<file path="src/rtl/passive_security_fsm.sv">
// Passive vehicle security controller: auto-arm after ignition off with
// doors closed, entry delay, timed siren and lights-left-on chime.
module passive_security_fsm #(
    parameter int NUM_DOORS   = 4,
    parameter int ARM_DELAY   = 8,
    parameter int ENTRY_DELAY = 4,
    parameter int ALARM_TIME  = 16,
    parameter int CNT_W       = 8
) (
    input  logic                 clk,
    input  logic                 reset,
    input  logic [NUM_DOORS-1:0] door_open,
    input  logic                 ignition_on,
    input  logic                 lights_on,
    input  logic                 disarm,
    output logic [2:0]           state,
    output logic                 arming,
    output logic                 passive_armed,
    output logic                 entry_warning,
    output logic                 siren,
    output logic [NUM_DOORS-1:0] alarm_door,
    output logic                 lights_warning
);

    typedef enum logic [2:0] {
        Disarmed = 3'd0,
        Arming   = 3'd1,
        Armed    = 3'd2,
        Entry    = 3'd3,
        Alarm    = 3'd4
    } stateT;

    localparam logic [CNT_W-1:0] ArmLoad   = CNT_W'(ARM_DELAY - 1);
    localparam logic [CNT_W-1:0] EntryLoad = CNT_W'(ENTRY_DELAY - 1);
    localparam logic [CNT_W-1:0] AlarmLoad = CNT_W'(ALARM_TIME - 1);

    stateT                stateQ;
    stateT                stateD;
    logic [CNT_W-1:0]     count;
    logic [CNT_W-1:0]     countD;
    logic [NUM_DOORS-1:0] doorQ;
    logic [NUM_DOORS-1:0] doorRise;
    logic [NUM_DOORS-1:0] alarmDoorD;

    assign doorRise = door_open & ~doorQ;

    always_comb begin
        stateD     = stateQ;
        countD     = (count != '0) ? count - CNT_W'(1) : count;
        alarmDoorD = alarm_door;
        unique case (stateQ)
            Disarmed: begin
                if (!ignition_on && door_open == '0) begin
                    stateD = Arming;
                    countD = ArmLoad;
                end
            end
            Arming: begin
                if (disarm || ignition_on || (|door_open)) begin
                    stateD = Disarmed;
                end else if (count == '0) begin
                    stateD = Armed;
                end
            end
            Armed: begin
                if (disarm) begin
                    stateD = Disarmed;
                end else if (ignition_on) begin
                    stateD = Alarm;
                    countD = AlarmLoad;
                end else if (|doorRise) begin
                    stateD     = Entry;
                    countD     = EntryLoad;
                    alarmDoorD = doorRise;
                end
            end
            Entry: begin
                if (disarm) begin
                    stateD = Disarmed;
                end else begin
                    // ignition outranks a door event, so only a quiet key accumulates doors
                    if (!ignition_on) begin
                        alarmDoorD = alarm_door | doorRise;
                    end
                    if (ignition_on || count == '0) begin
                        stateD = Alarm;
                        countD = AlarmLoad;
                    end
                end
            end
            Alarm: begin
                if (disarm) begin
                    stateD = Disarmed;
                end else if (count == '0) begin
                    stateD = Armed;
                end
            end
            default: begin
                stateD = Disarmed;
            end
        endcase
        if (stateD == Disarmed) begin
            alarmDoorD = '0;
        end
    end

    always_ff @(posedge clk) begin
        if (reset) begin
            stateQ         <= Disarmed;
            count          <= '0;
            doorQ          <= '0;
            alarm_door     <= '0;
            lights_warning <= 1'b0;
        end else begin
            stateQ         <= stateD;
            count          <= countD;
            doorQ          <= door_open;
            alarm_door     <= alarmDoorD;
            lights_warning <= lights_on & ~ignition_on & (|door_open);
        end
    end

    assign state         = stateQ;
    assign arming        = (stateQ == Arming);
    assign passive_armed = (stateQ == Armed);
    assign entry_warning = (stateQ == Entry);
    assign siren         = (stateQ == Alarm);

endmodule

</file>
<file path="config.mk">
export PLATFORM = asap7
export DESIGN_NAME = passive_security_fsm
export DESIGN_NICKNAME = d
export VERILOG_FILES = /design/src/rtl/passive_security_fsm.sv
export SDC_FILE = /design/constraint.sdc
export NUM_CORES = 1
export LEC_CHECK = 0
export ABC_AREA = 1
export BUFFER_PORTS_ARGS = -buffer_cell BUFx3_ASAP7_75t_R
export CORE_MARGIN = 2.5
export CORE_UTILIZATION = 26
export CORNER = BC
export DETAILED_ROUTE_END_ITERATION = 16
export PLACE_DENSITY = 0.42
export SYNTH_ARGS = -nofsm -noshare
export SYNTH_HDL_FRONTEND = slang
export SYNTH_SLANG_ARGS = --single-unit
</file>
<file path="constraint.sdc">
# times in ps, capacitances in fF
create_clock -name clk -period 325 [get_ports clk]
set_input_delay 65 -clock clk [delete_from_list [all_inputs] [get_ports clk]]
set_output_delay 65 -clock clk [all_outputs]
set_load 1 [all_outputs]
</file>
==> results of run 1 <==
## synth_stat cells
library cell | instances | area [sq um]
BUFx6f | 2 | 0.2916
OAI22x1 | 1 | 0.1458
AOI211x1 | 4 | 0.6998
OAI21x1 | 7 | 0.8165
NOR2x1 | 20 | 1.750
INVx2 | 2 | 0.1166
NAND2x2 | 4 | 0.5832
AND2x2 | 8 | 0.6998
AO21x2 | 1 | 0.1021
AND4x1 | 1 | 0.1021
OR4x1 | 2 | 0.2041
DFFHQNx1 | 20 | 5.832
BUFx2 | 1 | 0.07290
AOI22x1 | 4 | 0.5832
INVx3 | 1 | 0.07290
XNOR2x2 | 1 | 0.1604
XOR2x2 | 4 | 0.6415
NAND2x1 | 19 | 1.662
OR2x2 | 1 | 0.08748
AOI21x1 | 14 | 1.633
OA21x2 | 1 | 0.1021
NOR2x2 | 3 | 0.4374
AO21x1 | 5 | 0.4374
AND3x1 | 2 | 0.1750
INVx1 | 21 | 0.9185
NAND3x1 | 3 | 0.4811
AND2x4 | 1 | 0.1458
## sequential cells by signal, indices dropped and copies added (netlist names)
name            cells
lights_warning      1
alarm_door          4
count               8
state               3
doorQ               4
## metal layers
metal,up-vias,global-route usage [%],share of wire (%)
M3,48,4.562,43
M1,530,-,-
M7,-,0,0
M4,9,2.012,11
M6,0,0,0
M5,0,0.6239,2.1
M2,655,5.854,44
## cell families (layout without fill, tap and decap cells)
group	Yosys count	in the layout	share of synthesized area, %
DFF	20	20	30.77
and+or+nand+nor	64	64	33.38
AOI/OAI and AO/OA	37	37	23.85
xor gates and xnor gates	5	5	4.231
buffers and inverters	27	48	7.769
## area by class of cell
| class | instances | area [sq um] | area share (%) |
|---|---|---|---|
| timing repair buffer | 20 | 1.750 | 7.818 |
| sequential | 20 | 5.832 | 26.06 |
| multi-input combinational | 106 | 11.65 | 52.05 |
| clock inverter | 1 | 0.07290 | 0.3257 |
| clock buffer | 3 | 0.2187 | 0.9772 |
| tap | 60 | 1.750 | 7.818 |
| inverter | 24 | 1.108 | 4.951 |
## worst reg2reg max path, stage by stage, from the launching register on
cell and delay (ps):
DFFHQNx1 64, NAND2x2 29, NOR2x2 18, AND2x4 21
AOI21x1 20, NAND2x2 11, OAI21x1 21, AOI21x1 10
## worst max-delay path by stage
stage	endpoint	cells past startpoint	slack [ps]
2_1_floorplan	alarm_door[0]$_SDFFE_PP0P_	7	142
3_3_place_gp	alarm_door[0]$_SDFFE_PP0P_	8	117
3_5_place_dp	alarm_door[2]$_SDFFE_PP0P_	8	114
4_1_cts	passive_armed	3	91
5_1_grt	passive_armed	3	85
6_report	passive_armed	3	94
## power by group
| part | switching [mW] | leakage (nW) | internal (mW) |
|---|---|---|---|
| logic | 0.111 | 10.2 | 0.0938 |
| clock network | 0.0319 | 0.179 | 0.0144 |
| registers | 0.0177 | 3.25 | 0.128 |
==> results_dict.tcl, run 1 <==
set metrics [dict create \
    status "complete, no violations" \
    synth-seq-cells 20 \
    cts_buffer_depth 2 \
    overflow 0 \
    n_antenna_cell 0 \
    core_sq_um 68.67 \
    vias_per_cell 5.308 \
    num_rows 30 \
    pin_count 21 \
    cp_cell_sequence "NAND2x2 > NOR2x2 > BUFx3" \
    cts_root_buf "BUFx2" \
    die_area_sq_um 183.3 \
    clock.fmax_mhz 4323 \
    r2r_setup_slack_ps 133 \
    layout_setup_ws_ps 93.66 \
    drtAntennaViolNets 0 \
    reg2reg_from "state[0]$_SDFF_PP0_" \
    dr_wl_m3_microns 161 \
    wirelength_m2_microns 164 \
    dp_cells 230 \
    cts_setup_buffers 0 \
    max_slew.worst_pin.slew_ps 65.69 \
    p_leak_nw 13.64 \
    placed_cell_area_sq_um 22.09 \
    wl_microns 377 \
    fill_cells 353 \
    pre_cts_ws_ps 114.0 \
    io_buffers 20 \
    cts.htree.levels 1 \
    grt_pass1_vias 1225 \
    syn-num-nets 162 \
    hold_ws_ps 37.85 \
    start_util_pct 27.60 \
    critPathRequiredTime_ps 260 \
    clk_latency_ps 36 \
    slowest_stage "DFFHQNx1" \
    gp_congestion 0.5390 \
    crit_path_start "state[0]$_SDFF_PP0_" \
    critical-path-top-delay-family "flip-flops" \
    dr.pass1.iters 2 \
    r2r_end "alarm_door[1]$_SDFFE_PP0P_" \
    wl_m4_microns 42 \
    design_area_sq_um 22.38 \
    clock-sinks 20 \
    cap_viol_max_count 0 \
    ys_warn_count 1 \
    min_period_over_period_pct 71.18 \
    post-route-min-period_ps 231.3 \
    min_path_type "input pin to flip-flop" \
    instances_no_fill 234 \
    drc 0 \
    clk_pin_slew_ps 28 \
    nets 184 \
    slew_headroom_pct 79.47 \
    endpoint_kind "output port" \
    final_common_cell "INVx1" \
    avgSynthCellArea_sq_um 0.1239 \
    wl_per_cell_microns 1.611 \
    drv_slew 0 \
    numCtsBuffers 3 \
    first_iter_violations 27 \
    final_util_pct 32.59 \
    syn_area_sq_um 18.95 \
    ys_seq_area_share_pct 30.77 \
    synthCells 153 \
    critical_path_buf_inv_count 1 \
    cts_tree "done" \
    power.density_nw_per_um2 17700 \
    grt_usage_pct 2.652 \
    worst_hold_path.num_cells 2 \
    die_w_microns 13.54 \
    drive_gt1_share_pct 29.31 \
    ir_drop_mv 3.486 \
    cp_max_fo 6 \
    hold_buffers 0 \
    num_vias 1242 \
    min_to "lights_warning$_SDFF_PP0_" \
    report.final.hold_viol_count 0 \
    dp_hpwl_microns 329.1 \
    min_from "lights_on" \
    crit_path_start_kind "flip-flop" \
    grt_pass1_wl_microns 615 \
    skew_ps 3.183 \
    layout_common_cells "21 x INVx1, 20 x NOR2x1, 20 x DFFHQNx1, 20 x BUFx3, 19 x NAND2x1" \
    total_power_uw 396.1 \
    dieHeight_microns 13.54 \
    slowest_delay_ps 64 \
    cp.arrival_ps 166 \
    cts_resized 0 \
    reg2reg_depth 7 \
    setup_viol 0 \
    crit_type "flip-flop to output port" \
    area_growth_pct 18.08 \
    finalSetupTns_ps 0 \
    rsz0062_at_grt "false" \
    synth_cell_types 27 \
    grt_max_degree 13 \
]
No activity file was read; power rests on OpenSTA's default activity.
==> run 2, diff against run 1 <==
--- a/config.mk
+++ b/config.mk
@@ -11,7 +11,7 @@
 export CORE_UTILIZATION = 26
 export CORNER = BC
 export DETAILED_ROUTE_END_ITERATION = 16
-export PLACE_DENSITY = 0.42
+export PLACE_DENSITY = 0.44
 export SYNTH_ARGS = -nofsm -noshare
 export SYNTH_HDL_FRONTEND = slang
 export SYNTH_SLANG_ARGS = --single-unit
==> constraint.sdc (replaced) <==
# times in ps, capacitances in fF
create_clock -name clk -period 210 [get_ports clk]
set_input_delay 42 -clock clk [delete_from_list [all_inputs] [get_ports clk]]
set_output_delay 42 -clock clk [all_outputs]
set_load 1 [all_outputs]
==> run 2 against run 1 <==
Compared with the run above:
- count of clock-buffer cells in the layout did not move
- clock skew fell by 0.39 ps
- worst setup slack got worse by 86 ps
- power rose by 55%
- final area rose by 2.1%
- non-clock buffer count rose by 5
==> results_dict.tcl, run 2 (same netlist as run 1, synthesis figures left out) <==
set metrics [dict create \
    status "complete, no violations" \
    drc 0 \
    clock.fmax_mhz 4934 \
    min_from "lights_on" \
    dp_hpwl_microns 330.7 \
    gp_congestion 0.5273 \
    wl_microns 380 \
    grt_pass1_vias 1252 \
    r2r_setup_slack_ps 25 \
    p_leak_nw 14.49 \
    endpoint_kind "output port" \
    min_path_type "input pin to flip-flop" \
    slew_headroom_pct 84.03 \
    area_growth_pct 20.62 \
    r2r_end "count[2]$_SDFF_PP0_" \
    reg2reg_from "count[0]$_SDFF_PP0_" \
    final_common_cell "BUFx3" \
    top_register "count" \
    regArea_sq_um 5.876 \
    reg2reg_depth 6 \
    rsz0062_at_grt "false" \
    dieHeight_microns 13.54 \
    die_area_sq_um 183.3 \
    overflow 0 \
    cap_viol_max_count 0 \
    layout_common_cells "25 x BUFx3, 21 x INVx1, 20 x NOR2x1" \
    die_w_microns 13.54 \
    clk_latency_ps 35 \
    drive_gt1_share_pct 32.96 \
    setup_viol 0 \
    min_to "lights_warning$_SDFF_PP0_" \
    first_iter_violations 7 \
    n_antenna_cell 0 \
    vias_per_cell 5.201 \
    multiInputGateArea_sq_um 11.65 \
    largest_register_ffs 8 \
    cts_tree "done" \
    worst_hold_path.num_cells 2 \
    grt_usage_pct 2.679 \
    cts_buffer_depth 2 \
    fill_cells 348 \
    max_slew.worst_pin.slew_ps 51.10 \
    power.density_nw_per_um2 26810 \
    io_buffers 20 \
    post-route-min-period_ps 202.7 \
    numCtsBuffers 3 \
    cts_root_buf "BUFx2" \
    skew_ps 2.794 \
    num_rows 30 \
    core_sq_um 68.67 \
    biggestRegsByFlops "count (8), alarm_door (4), doorQ (4)" \
    cp_max_fo 5 \
    crit_path_start_kind "flip-flop" \
    critPathRequiredTime_ps 168 \
    crit_type "flip-flop to output port" \
    clock-sinks 20 \
    drv_slew 0 \
    report.final.hold_viol_count 0 \
    min_period_over_period_pct 96.52 \
    start_util_pct 27.60 \
    clk_pin_slew_ps 27 \
    grt_pass1_wl_microns 623 \
    dr.pass1.iters 2 \
    final_util_pct 33.29 \
    grt_max_degree 13 \
    wl_per_cell_microns 1.590 \
    num_vias 1243 \
    cp.arrival_ps 161 \
    finalSetupTns_ps 0 \
    pin_count 21 \
    ir_drop_mv 4.348 \
    cts.htree.levels 1 \
    drtAntennaViolNets 0 \
    nets 189 \
]
==> run 2: changes by cell type in the layout (fill, tap and decap cells not counted) <==
cell,before,now
BUFx3,20,25
DFFHQNx1,20,17
DFFHQNx2,0,3
==> run 2: layer usage <==
| layer | GRT usage, % | up-vias | wire, microns |
|---|---|---|---|
| M1 | - | 540 | - |
| M5 | 1.159 | 0 | 25 |
| M4 | 1.422 | 19 | 33 |
| M6 | 0 | 0 | 0 |
| M7 | 0 | - | 0 |
| M3 | 5.273 | 41 | 185 |
| M2 | 5.229 | 643 | 136 |
==> run 2: worst max path at each step <==
| stage | endpoint | depth (start not counted) | slack, ps | startpoint |
|---|---|---|---|---|
| after floorplan | alarm_door[0]$_SDFFE_PP0P_ | 8 | 33 | state[2]$_SDFF_PP0_ |
| after global routing | passive_armed | 4 | 2 | state[2]$_SDFF_PP0_ |
| after global placement | alarm_door[2]$_SDFFE_PP0P_ | 7 | 19 | state[1]$_SDFF_PP0_ |
| final | passive_armed | 4 | 7 | state[2]$_SDFF_PP0_ |
| after CTS | passive_armed | 4 | 0.9 | state[0]$_SDFF_PP0_ |
| after detailed placement | alarm_door[1]$_SDFFE_PP0P_ | 8 | 18 | state[2]$_SDFF_PP0_ |
==> run 2: cell type report <==
class                      instances  share of cell area [%]
multi-input combinational        106                   50.96
sequential                        20                   25.70
clock inverter                     1                  0.3189
timing repair buffer              25                   9.566
clock buffer                       3                  0.9566
inverter                          24                   4.847
tap                               60                   7.653
==> run 2: through the flow <==
| stage | cell area [sq um] | instances | hold slack, ps | setup slack, ps | total power, mW |
|---|---|---|---|---|---|
| finish | 22.86 | 239 | 14.31 | 7.309 | 0.6129 |
| global placement | 22.26 | 232 | 46.17 | 18.71 | 0.5470 |
| floorplan | 18.95 | 153 | 42.67 | 33.49 | 0.5168 |
| detailed placement | 22.26 | 232 | 45.50 | 18.28 | 0.5474 |
| global route | 22.86 | 239 | 12.22 | 1.840 | 0.6416 |
| CTS | 22.57 | 236 | 13.49 | 0.8619 | 0.6168 |
==> run 2: what timing repair did <==
item                       4_1_cts  5_1_grt
resized for setup                1        2
setup endpoints to repair        1        2
hold buffers                     0        0
setup buffers                    0        3
==> run 2: report_power, final <==
| group | total (mW) | internal, mW | switching [mW] |
|---|---|---|---|
| Clock | 0.0708 | 0.0223 | 0.0486 |
| Combinational | 0.317 | 0.146 | 0.172 |
| Sequential | 0.225 | 0.198 | 0.0270 |
| Total | 0.613 | 0.365 | 0.247 |
==> run 2: worst max-delay path: stages, from the launching register on <==
cell	delay, ps
DFFHQNx2	59
NAND2x2	21
NOR2x2	11
BUFx3	19
BUFx3	14
